## src/rtl/master_addr_pkg.sv

```systemverilog
// ----------------------------------------------------------------------------
// master_addr_pkg
// Shared definitions for the master address path. The write-side packer and
// the read-side drain both use this package.
//   - Field widths and LSB offsets of the 44-bit packed FIFO word {id, addr, len}
//   - Constant AXI size/burst values driven on every AR/AW beat
//   - addr_word_t: packed view of one FIFO word
//   - crosses_4k(): true when a burst runs past the 4KB page that holds its start
// ----------------------------------------------------------------------------
package master_addr_pkg;

    localparam int ID_WIDTH   = 4;
    localparam int ADDR_WIDTH = 32;
    localparam int LEN_WIDTH  = 8;
    localparam int FIFO_DW    = ID_WIDTH + ADDR_WIDTH + LEN_WIDTH;

    localparam int LEN_LSB  = 0;
    localparam int ADDR_LSB = LEN_LSB + LEN_WIDTH;
    localparam int ID_LSB   = ADDR_LSB + ADDR_WIDTH;

    localparam logic [2:0] AXSIZE  = 3'd2;
    localparam logic [1:0] AXBURST = 2'b01;

    typedef struct packed {
        logic [ID_WIDTH-1:0]   id;
        logic [ADDR_WIDTH-1:0] addr;
        logic [LEN_WIDTH-1:0]  len;
    } addr_word_t;

    // Page offset plus burst byte count; ending exactly on the page boundary is legal.
    function automatic logic crosses_4k(input logic [ADDR_WIDTH-1:0] addr,
                                        input logic [LEN_WIDTH-1:0]  len);
        logic [13:0] w_end;
        w_end = {2'b00, addr[11:0]} + ({5'b00000, {1'b0, len} + 9'd1} << AXSIZE);
        return (w_end > 14'd4096);
    endfunction

endpackage

```

## src/rtl/master_addr_fifo_drain_buf.sv

```systemverilog
// ----------------------------------------------------------------------------
// addr_prefetch_buf
// Two-entry in-order buffer sitting between the FIFO read port and the AXI
// address channel. Head/tail are 1-bit pointers; occupancy is kept explicitly.
// Ports:
//   clk, rstn        clock, synchronous active-low reset
//   i_push           write i_push_data at the tail (ignored when full and not popping)
//   i_push_data      word to store
//   i_pop            retire the head entry (ignored when empty)
//   o_occ            entries held, 0..2
//   o_head_data      oldest entry (all zero after reset)
// ----------------------------------------------------------------------------
module addr_prefetch_buf
    import master_addr_pkg::*;
#(
    parameter int DW = FIFO_DW
) (
    input  logic          clk,
    input  logic          rstn,
    input  logic          i_push,
    input  logic [DW-1:0] i_push_data,
    input  logic          i_pop,
    output logic [1:0]    o_occ,
    output logic [DW-1:0] o_head_data
);

    logic [DW-1:0] r_mem [2];
    logic          r_head;
    logic          r_tail;
    logic [1:0]    r_occ;
    logic          w_pop_ok;
    logic          w_push_ok;

    assign w_pop_ok  = i_pop & (r_occ != 2'd0);
    // A pop in the same cycle frees the slot the push needs.
    assign w_push_ok = i_push & ((r_occ != 2'd2) | w_pop_ok);

    always_ff @(posedge clk) begin
        if (!rstn) begin
            for (int i = 0; i < 2; i++) begin
                r_mem[i] <= '0;
            end
            r_head <= 1'b0;
            r_tail <= 1'b0;
            r_occ  <= 2'd0;
        end else begin
            if (w_push_ok) begin
                r_mem[r_tail] <= i_push_data;
                r_tail        <= ~r_tail;
            end
            if (w_pop_ok) begin
                r_head <= ~r_head;
            end
            case ({w_push_ok, w_pop_ok})
                2'b10:   r_occ <= r_occ + 2'd1;
                2'b01:   r_occ <= r_occ - 2'd1;
                default: r_occ <= r_occ;
            endcase
        end
    end

    assign o_occ       = r_occ;
    assign o_head_data = r_mem[r_head];

endmodule

```

## src/rtl/master_addr_fifo_drain.sv

```systemverilog
// ----------------------------------------------------------------------------
// master_addr_fifo_drain
// Read-side consumer of the master address FIFO. Pops packed {id, addr, len}
// words and presents them on an AXI4 AR/AW channel. A 2-entry prefetch buffer
// hides the FIFO's 1-cycle read latency so one beat per cycle is sustained
// while m_axready stays high.
// Ports:
//   clk, rstn        single clock, synchronous active-low reset
//   fifo_rd_en       FIFO pop request (data returns one cycle later)
//   fifo_rd_data     FIFO read data, valid the cycle after fifo_rd_en
//   fifo_rd_empty    FIFO empty flag
//   m_axid/addr/len  head-entry payload
//   m_axsize/burst   constant size / INCR burst
//   m_axvalid/ready  AXI address handshake
//   idle             buffer empty and no read in flight
//   err_4k           sticky 4KB-crossing flag
// Build option: define MASTER_ADDR_4K_CHK_EN to build the 4KB-crossing check;
// otherwise err_4k is tied low.
// ----------------------------------------------------------------------------
module master_addr_fifo_drain
    import master_addr_pkg::*;
(
    input  logic                  clk,
    input  logic                  rstn,
    output logic                  fifo_rd_en,
    input  logic [FIFO_DW-1:0]    fifo_rd_data,
    input  logic                  fifo_rd_empty,
    output logic [ID_WIDTH-1:0]   m_axid,
    output logic [ADDR_WIDTH-1:0] m_axaddr,
    output logic [LEN_WIDTH-1:0]  m_axlen,
    output logic [2:0]            m_axsize,
    output logic [1:0]            m_axburst,
    output logic                  m_axvalid,
    input  logic                  m_axready,
    output logic                  idle,
    output logic                  err_4k
);

    logic               r_pend;
    logic [1:0]         w_occ;
    logic [FIFO_DW-1:0] w_head_data;
    logic               w_pop;
    logic [2:0]         w_committed;

    assign m_axvalid = (w_occ != 2'd0);
    assign w_pop     = m_axvalid & m_axready;

    // Slots already spoken for after this edge: held entries plus the word in
    // flight, minus the one leaving now. A new read is only issued when that
    // leaves room, which makes buffer overflow impossible.
    assign w_committed = {1'b0, w_occ} + {2'b00, r_pend} - {2'b00, w_pop};
    assign fifo_rd_en  = rstn & ~fifo_rd_empty & (w_committed < 3'd2);

    always_ff @(posedge clk) begin
        if (!rstn) begin
            r_pend <= 1'b0;
        end else begin
            r_pend <= fifo_rd_en;
        end
    end

    addr_prefetch_buf #(
        .DW (FIFO_DW)
    ) u_buf (
        .clk         (clk),
        .rstn        (rstn),
        .i_push      (r_pend),
        .i_push_data (fifo_rd_data),
        .i_pop       (w_pop),
        .o_occ       (w_occ),
        .o_head_data (w_head_data)
    );

    assign m_axid    = w_head_data[ID_LSB   +: ID_WIDTH];
    assign m_axaddr  = w_head_data[ADDR_LSB +: ADDR_WIDTH];
    assign m_axlen   = w_head_data[LEN_LSB  +: LEN_WIDTH];
    assign m_axsize  = AXSIZE;
    assign m_axburst = AXBURST;
    assign idle      = (w_occ == 2'd0) & ~r_pend;

`ifdef MASTER_ADDR_4K_CHK_EN
    logic r_err_4k;

    // Flag only; the offending transaction is still issued unchanged.
    always_ff @(posedge clk) begin
        if (!rstn) begin
            r_err_4k <= 1'b0;
        end else if (w_pop && crosses_4k(m_axaddr, m_axlen)) begin
            r_err_4k <= 1'b1;
        end
    end

    assign err_4k = r_err_4k;
`else
    assign err_4k = 1'b0;
`endif

    // A word arriving while full with nothing leaving would be lost.
    a_no_overflow : assert property (@(posedge clk) disable iff (!rstn)
        !((w_occ == 2'd2) && r_pend && !w_pop));

endmodule

```

## config.mk

```make
export PLATFORM = ihp-sg13g2
export DESIGN_NAME = master_addr_fifo_drain
export DESIGN_NICKNAME = d
export VERILOG_FILES = /design/src/rtl/master_addr_pkg.sv /design/src/rtl/master_addr_fifo_drain_buf.sv /design/src/rtl/master_addr_fifo_drain.sv
export SDC_FILE = /design/constraint.sdc
export NUM_CORES = 1
export LEC_CHECK = 0
export ABC_AREA = 1
export ABC_CLOCK_PERIOD_IN_PS = 1330
export BUFFER_PORTS_ARGS = -buffer_cell sg13g2_buf_4
export CAP_MARGIN = 5
export CORE_MARGIN = 20
export CORE_UTILIZATION = 40
export DETAILED_ROUTE_END_ITERATION = 8
export PLACE_DENSITY = 0.6
export SYNTH_ARGS = -nofsm -noshare
export SYNTH_HDL_FRONTEND = slang
export SYNTH_SLANG_ARGS = --single-unit
```

## constraint.sdc

```tcl
create_clock -name clk -period 1.33 [get_ports clk]
set_input_delay 0.266 -clock clk [delete_from_list [all_inputs] [get_ports clk]]
set_output_delay 0.266 -clock clk [all_outputs]
set_load 0.1 [all_outputs]
```

## ihp-sg13g2_excerpts/config.mk

```make
# Some lines of ihp-sg13g2/config.mk
# The design's config.mk overrides what is set with ?=.
export DONT_USE_CELLS += \
sg13g2_lgcp_1 \
sg13g2_sighold \
sg13g2_slgcp_1 \
sg13g2_dfrbp_2
export MIN_ROUTING_LAYER    ?= Metal2
export MAX_ROUTING_LAYER    ?= Metal5
```

## ihp-sg13g2_excerpts/tech.lef

```lef
# Some lines of ihp-sg13g2/lef/sg13g2_tech.lef
LAYER Metal2
  TYPE ROUTING ;
  DIRECTION VERTICAL ;
  PITCH 0.48 ;
  WIDTH 0.20 ;
END Metal2
LAYER Metal3
  TYPE ROUTING ;
  DIRECTION HORIZONTAL ;
  PITCH 0.42 ;
  WIDTH 0.20 ;
END Metal3
LAYER Metal4
  TYPE ROUTING ;
  DIRECTION VERTICAL ;
  PITCH 0.48 ;
  WIDTH 0.20 ;
END Metal4
LAYER Metal5
  TYPE ROUTING ;
  DIRECTION HORIZONTAL ;
  PITCH 0.42 ;
  WIDTH 0.20 ;
END Metal5
# Some lines of ihp-sg13g2/lef/sg13g2_stdcell.lef
SITE CoreSite
  CLASS CORE ;
  SIZE 0.48 BY 3.78 ;
END CoreSite
```

## ihp-sg13g2_excerpts/setRC.tcl

```tcl
# Some lines of ihp-sg13g2/setRC.tcl
# kohm/um and pF/um, for estimates until the routed wires are extracted.
set_layer_rc -layer Metal2 -resistance 2.53519E-03 -capacitance 1.69121E-04
set_layer_rc -layer Metal3 -resistance 1.54329E-03 -capacitance 1.82832E-04
set_layer_rc -layer Metal4 -resistance 6.31424E-04 -capacitance 1.66454E-04
set_layer_rc -layer Metal5 -resistance 6.84051E-04 -capacitance 8.57431E-05
set_wire_rc -signal -resistance 2.07259E-03 -capacitance 1.73072E-04
set_wire_rc -clock -resistance 2.48603E-03 -capacitance 1.44812E-04
```

## ihp-sg13g2_excerpts/cells.lib

```liberty
/* Parts of the Liberty data used for synthesis and timing (excerpt, values as in the source).
   Cells: for some kinds of gate, the type with the most total area after synthesis of run 1. It
   also covers part of the worst setup path after synthesis of run 1. Delay tables are given for
   some arcs of that path. The other tables are samples, cut to their first index points. Other
   cells, attributes and tables are omitted. */
/* ihp-sg13g2/lib/sg13g2_stdcell_typ_1p20V_25C.lib */
library (sg13g2_stdcell_typ_1p20V_25C) {
  delay_model : table_lookup;
  capacitive_load_unit (1,pf);
  leakage_power_unit : "1pW";
  time_unit : "1ns";
  voltage_unit : "1V";
  nom_temperature : 25;
  nom_voltage : 1.2;
  operating_conditions (sg13g2_stdcell_typ_1p20V_25C) {
    process : 1;
    temperature : 25;
    voltage : 1.2;
  }
  power_lut_template (POWER_7x7ds1) {
    variable_1 : input_transition_time;
    variable_2 : total_output_net_capacitance;
  }
  lu_table_template (TIMING_DELAY_7x7ds1) {
    variable_1 : input_net_transition;
    variable_2 : total_output_net_capacitance;
  }
  power_lut_template (passive_POWER_7x1ds1) {
    variable_1 : input_transition_time;
  }
  cell (sg13g2_buf_8) {
    area : 23.5872;
    pin (X) {
      direction : "output";
      function : "A";
      timing () {
        related_pin : "A";
        timing_sense : positive_unate;
        timing_type : combinational;
        cell_rise (TIMING_DELAY_7x7ds1) {
          index_1 ("0.0186, 0.0966, 0.174, 0.3294, 0.6408, 1.263, 2.5074");
          index_2 ("0.001, 0.1872, 0.312, 0.5184, 0.864, 1.44, 2.4");
          values ( \
            "0.0558704, 0.128711, 0.172578, 0.244419, 0.365035, 0.565099, 0.898737", \
            "0.0936785, 0.167695, 0.211413, 0.283443, 0.403843, 0.604508, 0.938082", \
            "0.118276, 0.194256, 0.23788, 0.309986, 0.430223, 0.630608, 0.964049", \
            "0.153844, 0.234287, 0.277558, 0.348997, 0.468887, 0.668695, 1.00243", \
            "0.202884, 0.292883, 0.335451, 0.406911, 0.526009, 0.725633, 1.05896", \
            "0.269509, 0.377137, 0.419155, 0.489546, 0.608051, 0.806617, 1.13888", \
            "0.359444, 0.487487, 0.536873, 0.606497, 0.725066, 0.923544, 1.25452" \
          );
        }
      }
    }
    pin (A) {
      direction : "input";
      capacitance : 0.00856578;
      rise_capacitance : 0.00870885;
      fall_capacitance : 0.00842272;
    }
  }
  cell (sg13g2_dfrbpq_1) {
    area : 48.9888;
    cell_leakage_power : 510.516;
    pin (Q) {
      direction : "output";
      function : "IQ";
    }
    pin (CLK) {
      direction : "input";
      capacitance : 0.00276968;
      rise_capacitance : 0.00296935;
      fall_capacitance : 0.00253673;
      internal_power () {
        rise_power (passive_POWER_7x1ds1) {
          index_1 ("0.0186, 0.0966, 0.174");
          values ( \
            "0.0110468, 0.0106605, 0.0106869" \
          );
        }
      }
    }
    pin (D) {
      direction : "input";
      capacitance : 0.00141962;
      rise_capacitance : 0.00140953;
      fall_capacitance : 0.00142972;
    }
    pin (RESET_B) {
      direction : "input";
      capacitance : 0.00508666;
      rise_capacitance : 0.00509659;
      fall_capacitance : 0.00507838;
    }
    ff (IQ,IQN) {
      clear : "RESET_B'";
      clocked_on : "CLK";
      next_state : "D";
    }
  }
  cell (sg13g2_inv_1) {
    area : 5.4432;
    pin (Y) {
      direction : "output";
      function : "!(A)";
      timing () {
        related_pin : "A";
        timing_sense : negative_unate;
        timing_type : combinational;
        cell_fall (TIMING_DELAY_7x7ds1) {
          index_1 ("0.0186, 0.0966, 0.174, 0.3294, 0.6408, 1.263, 2.5074");
          index_2 ("0.001, 0.0234, 0.039, 0.0648, 0.108, 0.18, 0.3");
          values ( \
            "0.0198838, 0.0721482, 0.106608, 0.163526, 0.258838, 0.417664, 0.68239", \
            "0.0396842, 0.11785, 0.155482, 0.21366, 0.309006, 0.467732, 0.732414", \
            "0.0504068, 0.151895, 0.196172, 0.259858, 0.357974, 0.517016, 0.781368", \
            "0.0639681, 0.20284, 0.259958, 0.33725, 0.447722, 0.613551, 0.87889", \
            "0.0825663, 0.278092, 0.355484, 0.457674, 0.59548, 0.788178, 1.07181", \
            "0.10692, 0.382434, 0.493138, 0.633677, 0.820791, 1.06594, 1.40599", \
            "0.138582, 0.518518, 0.678865, 0.883179, 1.1421, 1.4823, 1.92415" \
          );
        }
      }
    }
    pin (A) {
      direction : "input";
      capacitance : 0.00286745;
      rise_capacitance : 0.0029192;
      fall_capacitance : 0.00281571;
    }
  }
  cell (sg13g2_mux2_1) {
    area : 18.144;
    cell_leakage_power : 246.339;
    pin (X) {
      direction : "output";
      function : "(!S*A0)+(S*A1)";
    }
    pin (A0) {
      direction : "input";
      capacitance : 0.00278055;
      rise_capacitance : 0.00282301;
      fall_capacitance : 0.00273808;
    }
    pin (A1) {
      direction : "input";
      capacitance : 0.00288461;
      rise_capacitance : 0.0029269;
      fall_capacitance : 0.00284232;
    }
    pin (S) {
      direction : "input";
      capacitance : 0.00505031;
      rise_capacitance : 0.00509659;
      fall_capacitance : 0.00500403;
    }
  }
  cell (sg13g2_nand3_1) {
    area : 9.072;
    cell_leakage_power : 87.1848;
    pin (Y) {
      direction : "output";
      function : "!(A*B*C)";
      internal_power () {
        related_pin : "C";
        rise_power (POWER_7x7ds1) {
          index_1 ("0.0186, 0.0966, 0.174");
          index_2 ("0.001, 0.0234, 0.039");
          values ( \
            "0.00232837, 0.00234017, 0.00230095", \
            "0.00211818, 0.00223454, 0.0022288", \
            "0.00217747, 0.0021787, 0.00221017" \
          );
        }
      }
    }
    pin (A) {
      direction : "input";
      capacitance : 0.00287977;
      rise_capacitance : 0.00291574;
      fall_capacitance : 0.0028438;
    }
    pin (B) {
      direction : "input";
      capacitance : 0.00300949;
      rise_capacitance : 0.00311491;
      fall_capacitance : 0.00290407;
    }
    pin (C) {
      direction : "input";
      capacitance : 0.00297917;
      rise_capacitance : 0.00310025;
      fall_capacitance : 0.00285809;
    }
  }
}
```

# == After elaboration in Yosys (flattened, before gate mapping) ==
# Memory sizes are Yosys's and may differ from the RTL's. A register that Yosys moved wholly into a read port is not among the register bits.
# Index checks and enable logic that the tools add are counted.
# op_classes
addsub,4
order_cmp,1
reduce_logical,4
n_mux,10
bitwise_logic,11
eq_ne,3
# ops
op,n
$mux W44,1
$reduce_or A44 Y1,1
$mux W1,8
$and A1 B1 Y1,6
$not A1 Y1,4
$pmux W2 S2,1
$reduce_bool A2 Y1,2
$add A2 B1 Y3,1
$lt A3 B2 Y1 const B,1
$sub A3 B1 Y3,1
$add A2 B1 Y2 const B,1
$eq A2 B1 Y1 const B,1
$eq A2 B2 Y1 const B,1
$logic_not A2 Y1,1
$ne A2 B2 Y1 const B,1
$sub A2 B1 Y2 const B,1
$or A1 B1 Y1,1
# totals
n_memories,1
ff_bits,5
out_inout_bits,53
ram_bits,88
inputBits,48
word_cells,38
# memory_table
name,words,word_bits,read_ports,rd_ports_with_merged_regs,wr,line_no,text
u_buf.r_mem,2,44,1,1,2,master_addr_fifo_drain_buf.sv:27,logic [DW-1:0] r_mem [2];

# == Longest topological paths before layout ==
# Gate-level depths: netlist of run 1.
# logic_depth
word_depth,10
ltp_mapped,9
depth_no_buf,6

# == By module ==
# A second synthesis of run 1 with hierarchy kept.
# hier_totals
hier_cells,440
area_unflattened_um2,8308.1
# modules_own_cells
mod,seq_area_each_um2,area_per_inst_um2,n_inst,cells_per_inst
addr_prefetch_buf,4556.0,8077.7,1,418
master_addr_fifo_drain,49.0,230.4,1,22

# == Worst setup path after synthesis of run 1 ==
# OpenSTA, ideal clock, no wires.
# synth_path
kind,input port to output port
startpoint,input rstn
endpoint,output fifo_rd_en
t_arrival_ps,1816
required_ps,1064
path_slack_ps,-752
n_path_buf,2
path_stages,4
cell_sequence,buf_8 > buf_2 > inv_1 > nor4_1
# synth_via
elab_chain_len,2
# synth_lines
item,line_no,text
"start, declared",master_addr_fifo_drain.sv:24,"input logic rstn,"
$and A1 B1 Y1 (2 in series),master_addr_fifo_drain.sv:52,assign fifo_rd_en = rstn & ~fifo_rd_empty & (w_committed < 3'd2);
"end, declared",master_addr_fifo_drain.sv:25,"output logic fifo_rd_en,"
# Every way passes these cells.

# == Cells and area after synthesis of run 1, for the excerpt's cell types ==
# synth_cells_by_type
cell,n,total_area_um2
dfrbpq_1,94,4604.9
nand3_1,135,1224.7
mux2_1,44,798.3
buf_8,15,353.8
inv_1,2,10.9
other types (18),195,1816.2
all cells,485,8808.9

# == Slew, load and delay along the worst setup path after synthesis of run 1 ==
# OpenSTA, ideal clock, no wires.
# synth_path_start
kind,input port to output port
input_arrival_ns,0.2660
# synth_arcs
cell,arc,edges,in_slew_ns,fanout,output_load_pF,arc_delay_ns,out_arrival_ns
buf_8,A to X,rise to rise,0.0000,8,0.0231,0.0555,0.3215
buf_2,A to X,rise to rise,0.0242,10,0.0266,0.0981,0.4195
inv_1,A to Y,rise to fall,0.0650,7,0.0215,0.0937,0.5132
nor4_1,A to Y,fall to rise,0.0780,1,0.1000,1.3028,1.8160
# synth_capture
t_arrival_ns,1.8160
required_ns,1.0640
path_slack_ns,-0.7520

==> flow_summary.yaml, run 1 <==
outcome:
  outcome: "finished, violations left"
  violations: "max-fanout violations"
synthesis:
  yosysUniqueCellTypes: 23
  yosys.area_share.xor_xnor_pct: 0.165
  yosysSeqAreaShare_pct: 52.3
  synth_warnings: 1
  synthMuxAreaShare_pct: 9.06
  netlist_area_um2: 8810
  synth_cells: 485
  syn_area_per_cell_um2: 18.2
  synth_compound_area_share_pct: 0.638
  synth_comb_area_leader: "simple AND/OR/NAND/NOR gates"
  yosys.area_share.simple_pct: 28.2
  ys_ff_latch: 94
sta:
  setup_violations: 0
  drv_fanout: 1
  fmax_mhz: 774
  period_minus_slack_ps: 1290
  final_hold_viol_count: 0
  holdWs_ps: 116
  skew_ps: 5.63
  setup_ws_ps: 37.8
  finalCritPeriodShare_pct: 97.2
  worst_pin_slew_ps: 171
  rsz0062_at_grt: "true"
  relSlewSlack_pct: 93.2
  drv_slew: 0
finish:
  layout_commonest_cell: "nand3_1"
  layout_common_cells: "nand3_1, tiehi, nand2_1"
  final_cells: 720
  final_util_pct: 56.4
  diodes: 0
  layout-drive-gt1-share_pct: 26.9
  fin_area_um2: 12000
  fillers: 1151
  fin_nets: 768
  area_growth_pct: 35.9
power_and_ir_drop:
  peakVddDrop_v: 0.0292
  swShare_pct: 18.9
  p_comb_share_pct: 11.7
  power.leakage_nw: 673
  power_density_nw_per_um2: 627
  seqPwrFrac_pct: 53.2
  p_clk_share_pct: 35.1
  internal-power_mw: 6.09
  switchingPower_mw: 1.42
cts:
  cts_num_sinks: 94
  insertion_delay_ps: 300
  cts_max_level: 4
  cts_root_buffer: "buf_8"
  path_clk_slew_ps: 30
  clk_path_buf_depth: 2
  cts_buffers: 17
  cts_tree: "built"
  cts_hold_buf: 0
critical_path:
  arrival_ps: 1030
  cp-end-kind: "primary output"
  cp-start-kind: "register"
  worstReg2RegStart: "r_pend"
  timing.rr.end: "u_buf.r_mem[0][26]"
  ff2ff_setup_slack_ps: 210
  critPathKind: "register to primary output"
  rr_worst_depth: 6
  crit_end: "m_axaddr[9]"
  cp_data_required_time_ps: 1060
  crit_path_max_fanout: 8
die:
  pin_count: 101
  die_h_um: 188
  fp.dieW_um: 188
  rows: 38
  core_um2: 21200
  start_util_pct: 41.5
  n_tap_cell: 0
  dieArea_um2: 35500
route:
  drcViolationCount: 0
  drtIter0Drc: 145
  wl_metal4_um: 115
  wl_metal3_mm: 8.31
  vias: 3753
  wire_per_inst_um: 24.2
  drtPass1Iterations: 4
  viasPerCell: 5.21
  metal2_length_mm: 9.00
  routed_wl_mm: 17.4
  ant_nets: 0
worst_hold_path:
  min_from: "fifo_rd_empty"
  hp-class: "input port to register"
global_routing:
  track_usage_pct: 6.74
  grtUsagemetal4_pct: 0
  grt_overflow: 0
  grtUsagemetal2_pct: 15.6
  grt_pass1_vias: 4082
  antenna_found_initial: 0
  grt_use_metal3_pct: 11.7
  grt-busiest-layer: "Metal2"
  grt_pass1_wl_mm: 27.3
  grt_start_max_net_pins: 17
placement:
  dp.cells: 696
  portBuffers: 94
  place.gp.congestion: 0.532
  placed_area_um2: 10800
  pre_cts_slack_ps: 130
  hpwl_mm: 13.7
flow_run:
  max-cap-violations: 0
==> synthesized netlist by cell type <==
| cell type | instances | area, um2 |
|---|---|---|
| a21oi_1 | 3 | 27.2 |
| a22oi_1 | 1 | 10.8 |
| and3_1 | 1 | 12.7 |
| buf_1 | 13 | 94.3 |
| buf_16 | 4 | 181 |
| buf_2 | 12 | 109 |
| buf_4 | 1 | 14.5 |
| buf_8 | 15 | 354 |
| dfrbpq_1 | 94 | 4600 |
| inv_1 | 2 | 10.9 |
| inv_16 | 1 | 34.5 |
| inv_2 | 5 | 36.3 |
| mux2_1 | 44 | 798 |
| nand2_1 | 97 | 704 |
| nand2_2 | 41 | 446 |
| nand3_1 | 135 | 1220 |
| nor2_1 | 4 | 29.0 |
| nor3_1 | 4 | 36.3 |
| nor4_1 | 3 | 32.7 |
| o21ai_1 | 2 | 18.1 |
| tiehi | 1 | 7.26 |
| tielo | 1 | 7.26 |
| xor2_1 | 1 | 14.5 |
==> flip-flops by register name (all words and copies together), names as in the netlist, named ones only <==
| signal | flops |
|---|---|
| r_pend | 1 |
| u_buf.o_occ | 2 |
| u_buf.r_head | 1 |
| u_buf.r_mem | 88 |
| u_buf.r_tail | 1 |
==> per-layer routing <==
| metal | up-vias | part of all wire [%] |
|---|---|---|
| Metal1 | 2082 | - |
| Metal2 | 1636 | 52 |
| Metal3 | 35 | 48 |
| Metal4 | 0 | 0.66 |
| Metal5 | - | 0 |
==> cell families after synthesis <==
logic type	count (synthesis)
and+or+nand+nor	285
buffers and inverters	53
AOI/OAI and AO/OA	6
muxes	44
other	2
DFF	94
xor gates and xnor gates	1
==> what timing repair did <==
| item | in CTS | in global routing |
|---|---|---|
| resized for setup | 6 | 43 |
| setup endpoints to repair | 44 | 39 |
| pin swaps | 0 | 2 |
| setup buffers | 2 | 3 |
==> power groups by stage <==
stage | logic, mW | registers [mW] | clock network, mW
2_1_floorplan | 0.577 | 4.01 | 0
3_3_place_gp | 0.803 | 4.03 | 0
3_5_place_dp | 0.809 | 4.03 | 0
4_1_cts | 0.820 | 3.99 | 2.69
5_1_grt | 0.939 | 4.00 | 2.79
6_report | 0.880 | 3.99 | 2.64
==> worst max-delay path, stage by stage (launching register included) <==
cell and delay [ps]:
dfrbpq_2 210, buf_1 100, buf_8 100, mux2_1 200
buf_8 130
==> final cells by class <==
| cell class | count | area [um2] | share of cell area, % |
|---|---|---|---|
| Sequential cell | 94 | 4610 | 38.5 |
| Multi-Input combinational cell | 336 | 3390 | 28.3 |
| Timing Repair Buffer | 163 | 2400 | 20.0 |
| Clock buffer | 17 | 749 | 6.26 |
| Tie cell | 100 | 726 | 6.06 |
| Inverter | 8 | 88.9 | 0.743 |
| Clock inverter | 2 | 10.9 | 0.0910 |
==> worst min path at each step <==
| stage | endpoint | cells after the start |
|---|---|---|
| after global routing | r_pend | 2 |
| after detailed placement | u_buf.r_mem[1][29] | 2 |
| after floorplan | u_buf.r_mem[1][10] | 2 |
| final | r_pend | 2 |
| after CTS | r_pend | 2 |
| after global placement | u_buf.r_mem[1][40] | 2 |
==> per-stage QoR <==
step / power, mW / setup TNS (ps)
finish: 7.51 / 0
CTS: 7.50 / -418
detailed placement: 4.84 / 0
global route: 7.73 / -212
floorplan: 4.59 / -181
global placement: 4.83 / 0
Power figures use the tool's default switching activity.
==> run 2, diff against run 1 <==
--- a/config.mk
+++ b/config.mk
@@ -12,7 +12,9 @@
 export CORE_MARGIN = 20
 export CORE_UTILIZATION = 40
 export DETAILED_ROUTE_END_ITERATION = 8
+export GPL_TIMING_DRIVEN = 0
 export PLACE_DENSITY = 0.6
 export SYNTH_ARGS = -nofsm -noshare
 export SYNTH_HDL_FRONTEND = slang
+export SYNTH_HIERARCHICAL = 1
 export SYNTH_SLANG_ARGS = --single-unit
==> flow_summary.yaml, run 2 <==
cts:
  path_clk_slew_ps: 30
  cts_max_level: 4
  insertion_delay_ps: 300
  cts_buffers: 17
  cts_hold_buf: 0
  clk_path_buf_depth: 2
  cts_num_sinks: 94
  cts_root_buffer: "buf_8"
  cts_tree: "built"
flow_run:
  max-cap-violations: 0
critical_path:
  critPathKind: "register to primary output"
  critPathSlowestCell: "mux2_2"
  arrival_ps: 1040
  path_cells: "buf_8 -> buf_16 -> buf_16 -> mux2_2 -> buf_16"
  cp_top_family: "buffers and inverters"
  cp-start-kind: "register"
  cp_data_required_time_ps: 1060
  critical-path-max-stage-delay_ps: 200
  cp.buffers_inverters: 4
  crit_path_max_fanout: 8
  path_common_cell: "buf_16"
  cp-end-kind: "primary output"
sta:
  setup_tns_ps: 0
  fmax_mhz: 766
  setup_violations: 0
  period_minus_slack_ps: 1300
  drv_fanout: 1
  worst_pin_slew_ps: 213
  drv_slew: 0
  relSlewSlack_pct: 91.5
  final_hold_viol_count: 0
  skew_ps: 19.2
  holdWs_ps: 156
  finalCritPeriodShare_pct: 98.1
  rsz0062_at_grt: "true"
die:
  die_h_um: 184
  pin_count: 101
  dieArea_um2: 33900
  core_um2: 20100
  start_util_pct: 41.4
  n_tap_cell: 0
  fp.dieW_um: 184
  rows: 37
route:
  ant_nets: 0
  viasPerCell: 4.99
  routed_wl_mm: 17.0
  wire_per_inst_um: 24.1
  drtPass1Iterations: 6
  drcViolationCount: 0
  drtIter0Drc: 115
  vias: 3514
placement:
  placed_area_um2: 10700
  portBuffers: 94
  hpwl_mm: 13.0
  place.gp.congestion: 0.515
  dp.cells: 657
synthesis:
  yosys.area.top_type: "dfrbpq_1"
  netlist_area_um2: 8310
  yosysUniqueCellTypes: 25
  ys_ff_latch: 94
  synth_common_cells: "dfrbpq_1, o21ai_1, inv_1, nand3_1"
  yosysMostFrequentCell: "dfrbpq_1"
  yosys-top-cells-area: "dfrbpq_1, o21ai_1, mux2_1, nand2_2, nand3_1"
  yosysSeqAreaShare_pct: 55.4
  syn_area_per_cell_um2: 18.9
  synth_warnings: 4
  synth_cells: 440
  yosys.area.top_type_share_pct: 55.4
  synthFlopType: "dfrbpq_1"
finish:
  final_cells: 704
  area_growth_pct: 49.5
  top_register: "u_buf/r_mem"
  layout_common_cells: "tiehi, dfrbpq_1, o21ai_1"
  fin_area_um2: 12400
  fin_nets: 739
  layout_commonest_cell: "tiehi"
  layout-drive-gt1-share_pct: 30.8
  diodes: 0
  largest_reg_flops: 88
power_and_ir_drop:
  p_clk_share_pct: 35.6
  power_mw: 7.87
  p_comb_share_pct: 13.4
  power_density_nw_per_um2: 634
  internal-power_mw: 6.33
  switchingPower_mw: 1.54
  peakVddDrop_v: 0.0102
  power.leakage_nw: 597
  seqPwrFrac_pct: 50.9
  swShare_pct: 19.6
global_routing:
  track_usage_pct: 6.88
  grt_overflow: 0
  grt_start_max_net_pins: 17
  grt_pass1_wl_mm: 26.0
  antenna_found_initial: 0
  grt_pass1_vias: 3942
outcome:
  outcome: "finished, violations left"
  violations: "max-fanout violations"
worst_hold_path:
  hp-class: "input port to register"
run 2: cell count changes after synthesis, moves of 4 or more:
cell     before  now
o21ai_1       2   90
nand3_1     135   48
nand2_1      97   11
inv_1         2   48
buf_8        15   10
inv_4         0    4
run 2: area by class of cell:
class / count / area, um2
fill: 1006 / 7650
sequential: 94 / 4610
multi-input combinational: 254 / 2780
timing repair buffer: 135 / 2270
buffer: 35 / 871
clock buffer: 30 / 844
tie: 100 / 726
inverter: 54 / 319
clock inverter: 2 / 10.9
run 2: routing by layer:
layer   vias to the layer above  track usage [%]  routed length, um
Metal1                     1940                -                  -
Metal5                        -                0                  0
Metal4                        0                0                 68
Metal2                     1562             16.4               9240
Metal3                       12             11.6               7640
run 2: final timing paths:
kind	start	to	slack, ps	depth (start not counted)
setup / recovery	register	m_axaddr[9]	30	5
hold / removal	fifo_rd_data[21]	u_buf/r_mem[0][21]	160	3
setup reg to reg	u_buf/o_occ[0]	u_buf/r_mem[0][8]	50	13
hold reg to reg	u_buf/r_mem[1][34]	u_buf/r_mem[1][34]	290	2
run 2: tightest hold or removal path: cells and delay by family:
family / cells / cell delay (ps)
buffers and inverters: 2 / 100
AO/OA/AOI/OAI: 1 / 60
run 2: cell families after synthesis:
kind of cell              after synthesis  share of synthesized area (%)
AOI/OAI and AO/OA                      94                           10.3
other                                   3                          0.262
DFF                                    94                           55.4
xor gates and xnor gates                1                          0.175
and+or+nand+nor                       115                           13.3
muxes                                  44                           9.61
buffers and inverters                  89                           11.0
run 2: timing repair:
item / in CTS / in global routing
resized for setup: 60 / 31
setup buffers: 4 / 11
pin swaps: 1 / 4
setup endpoints to repair: 112 / 67
run 2: power by group through the flow:
stage	combinational (mW)	sequential, mW	clock [mW]
floorplan	0.655	4.04	0
global placement	0.907	4.04	0
detailed placement	0.929	4.05	0
CTS	1.01	4.01	2.86
global route	1.12	4.01	2.97
finish	1.06	4.01	2.81
run 2: through the flow:
stage	util, %	worst slack, ps
CTS	59.9	2.70
floorplan	-	-238
finish	61.9	25.3
global placement	52.2	101
detailed placement	53.1	-364
global route	61.9	-26.8
==> run 3, diff against run 2 <==
--- a/config.mk
+++ b/config.mk
@@ -9,11 +9,14 @@
 export ABC_CLOCK_PERIOD_IN_PS = 1330
 export BUFFER_PORTS_ARGS = -buffer_cell sg13g2_buf_4
 export CAP_MARGIN = 5
+export CELL_PAD_IN_SITES_DETAIL_PLACEMENT = 0
+export CELL_PAD_IN_SITES_GLOBAL_PLACEMENT = 1
 export CORE_MARGIN = 20
-export CORE_UTILIZATION = 40
+export CORE_UTILIZATION = 48
 export DETAILED_ROUTE_END_ITERATION = 8
 export GPL_TIMING_DRIVEN = 0
-export PLACE_DENSITY = 0.6
+export PLACE_DENSITY = 0.85
+export REMOVE_ABC_BUFFERS = 1
 export SYNTH_ARGS = -nofsm -noshare
 export SYNTH_HDL_FRONTEND = slang
 export SYNTH_HIERARCHICAL = 1
==> flow_summary.yaml, run 3 (synthesis gave the netlist of run 2 again) <==
outcome:
  outcome: "finished, violations left"
  violations: "max-fanout violations, negative setup slack"
route:
  vias: 3420
  routed_wl_mm: 16.8
  drcViolationCount: 0
  wire_per_inst_um: 25.0
  ant_nets: 0
  drtIter0Drc: 124
  drtPass1Iterations: 4
  wl_metal3_mm: 7.57
  metal2_length_mm: 9.11
  wl_metal4_um: 157
  viasPerCell: 5.08
die:
  rows: 34
  die_h_um: 172
  dieArea_um2: 29400
  fp.dieW_um: 172
  pin_count: 101
  core_um2: 16800
  n_tap_cell: 0
  start_util_pct: 49.3
critical_path:
  timing.rr.end: "u_buf/r_mem[1][0]"
  cp-end-kind: "primary output"
  critPathSlowestCell: "dfrbpq_2"
  path_cells: "buf_8 -> buf_16 -> mux2_1 -> buf_8"
  crit_path_max_fanout: 5
  rr_worst_depth: 11
  critical-path-max-stage-delay_ps: 230
  worstReg2RegStart: "u_buf/o_occ[1]"
  cp-start-kind: "register"
  ff2ff_setup_slack_ps: 70
  arrival_ps: 1070
  path_common_cell: "buf_8"
  cp_data_required_time_ps: 1060
  critPathKind: "register to primary output"
finish:
  fin_area_um2: 11200
  top_register: "u_buf/r_mem"
  fin_nets: 721
  diodes: 0
  layout_common_cells: "tiehi, o21ai_1, dfrbpq_1"
  layout-drive-gt1-share_pct: 30.9
  largest_reg_flops: 88
  area_growth_pct: 35.2
  layout_commonest_cell: "tiehi"
power_and_ir_drop:
  p_clk_share_pct: 24.6
  power.leakage_nw: 432
  p_comb_share_pct: 14.4
  power_mw: 6.56
  peakVddDrop_v: 0.00749
  power_density_nw_per_um2: 584
  internal-power_mw: 5.23
  switchingPower_mw: 1.33
  swShare_pct: 20.3
  seqPwrFrac_pct: 61.0
sta:
  rsz0062_at_grt: "true"
  period_minus_slack_ps: 1330
  setup_tns_ps: -1.18
  finalCritPeriodShare_pct: 100
  final_hold_viol_count: 0
  worst_pin_slew_ps: 218
  skew_ps: 3.28
  fmax_mhz: 751
  holdWs_ps: 117
  setup_violations: 1
  drv_fanout: 1
  drv_slew: 0
  setup_ws_ps: -1.18
  relSlewSlack_pct: 91.3
placement:
  hpwl_mm: 12.9
  pre_cts_slack_ps: -649
  placed_area_um2: 10100
  portBuffers: 94
  place.gp.congestion: 0.527
global_routing:
  grt_overflow: 0
  antenna_found_initial: 0
  grt_pass1_wl_mm: 25.9
  track_usage_pct: 7.92
  grt_start_max_net_pins: 17
  grt_pass1_vias: 3846
cts:
  cts_hold_buf: 0
  insertion_delay_ps: 340
  cts_buffers: 17
  cts_max_level: 4
  cts_root_buffer: "buf_4"
  cts_num_sinks: 94
  path_clk_slew_ps: 40
  cts_tree: "built"
  clk_path_buf_depth: 2
worst_hold_path:
  hp-class: "input port to register"
  min_from: "fifo_rd_data[3]"
  min_to: "u_buf/r_mem[1][3]"
  hold_depth: 3
flow_run:
  max-cap-violations: 0
## run 3: changes by cell type in the layout (fill, tap and decap cells not counted), moves of 2 or more
| cell | change |
|---|---|
| buf_16 | -33 |
| buf_4 | +8 |
| dfrbpq_1 | -2 |
| buf_8 | +14 |
| dfrbpq_2 | +2 |
| buf_1 | -21 |
## run 3: worst max path at each step
stage	startpoint	end	slack, ps
after floorplan	u_buf/o_occ[0]	u_buf/r_mem[0][0]	-970
after detailed placement	rstn	u_buf/r_mem[1][0]	-650
after global routing	register	m_axlen[7]	-70
final	register	m_axaddr[5]	-1
after CTS	register	m_axaddr[21]	-60
after global placement	u_buf/o_occ[0]	u_buf/r_mem[0][13]	-1640
## run 3: through the flow
stage	util, %	cells
2_1_floorplan	-	502
3_3_place_gp	58.1	596
3_5_place_dp	60.2	646
4_1_cts	65.2	664
5_1_grt	66.7	673
6_report	66.7	673
## run 3: area by class of cell
cell class | count | area (um2)
tie | 100 | 726
timing repair buffer | 152 | 2400
inverter | 54 | 323
multi-input combinational | 254 | 2770
clock buffer | 17 | 392
clock inverter | 2 | 10.9
sequential | 94 | 4610
fill | 855 | 5610
## run 3: power by group through the flow
| stage | sequential (mW) | combinational [mW] | clock, mW |
|---|---|---|---|
| after floorplan | 4.04 | 0.543 | 0 |
| final | 4.00 | 0.947 | 1.61 |
| after global routing | 4.01 | 1.00 | 1.75 |
| after global placement | 4.05 | 0.800 | 0 |
| after CTS | 4.00 | 0.907 | 1.65 |
| after detailed placement | 4.04 | 0.836 | 0 |
## run 3: routing by layer
layer / part of all wire, % / vias up / track usage, %
Metal1: - / 1886 / -
Metal2: 54 / 1499 / 19.6
Metal3: 45 / 35 / 12.8
Metal4: 0.93 / 0 / 0
Metal5: 0 / - / 0
## run 3: timing repair
action,CTS,global route
setup endpoints to repair,131,133
pin swaps,1,2
setup buffers,4,10
resized for setup,74,33
gates cloned,0,0
## run 3: critical path, delay by kind of cell (launching register included)
family   cells  cell delay (ps)
buf+inv      3              320
flops        1              230
mux          1              190
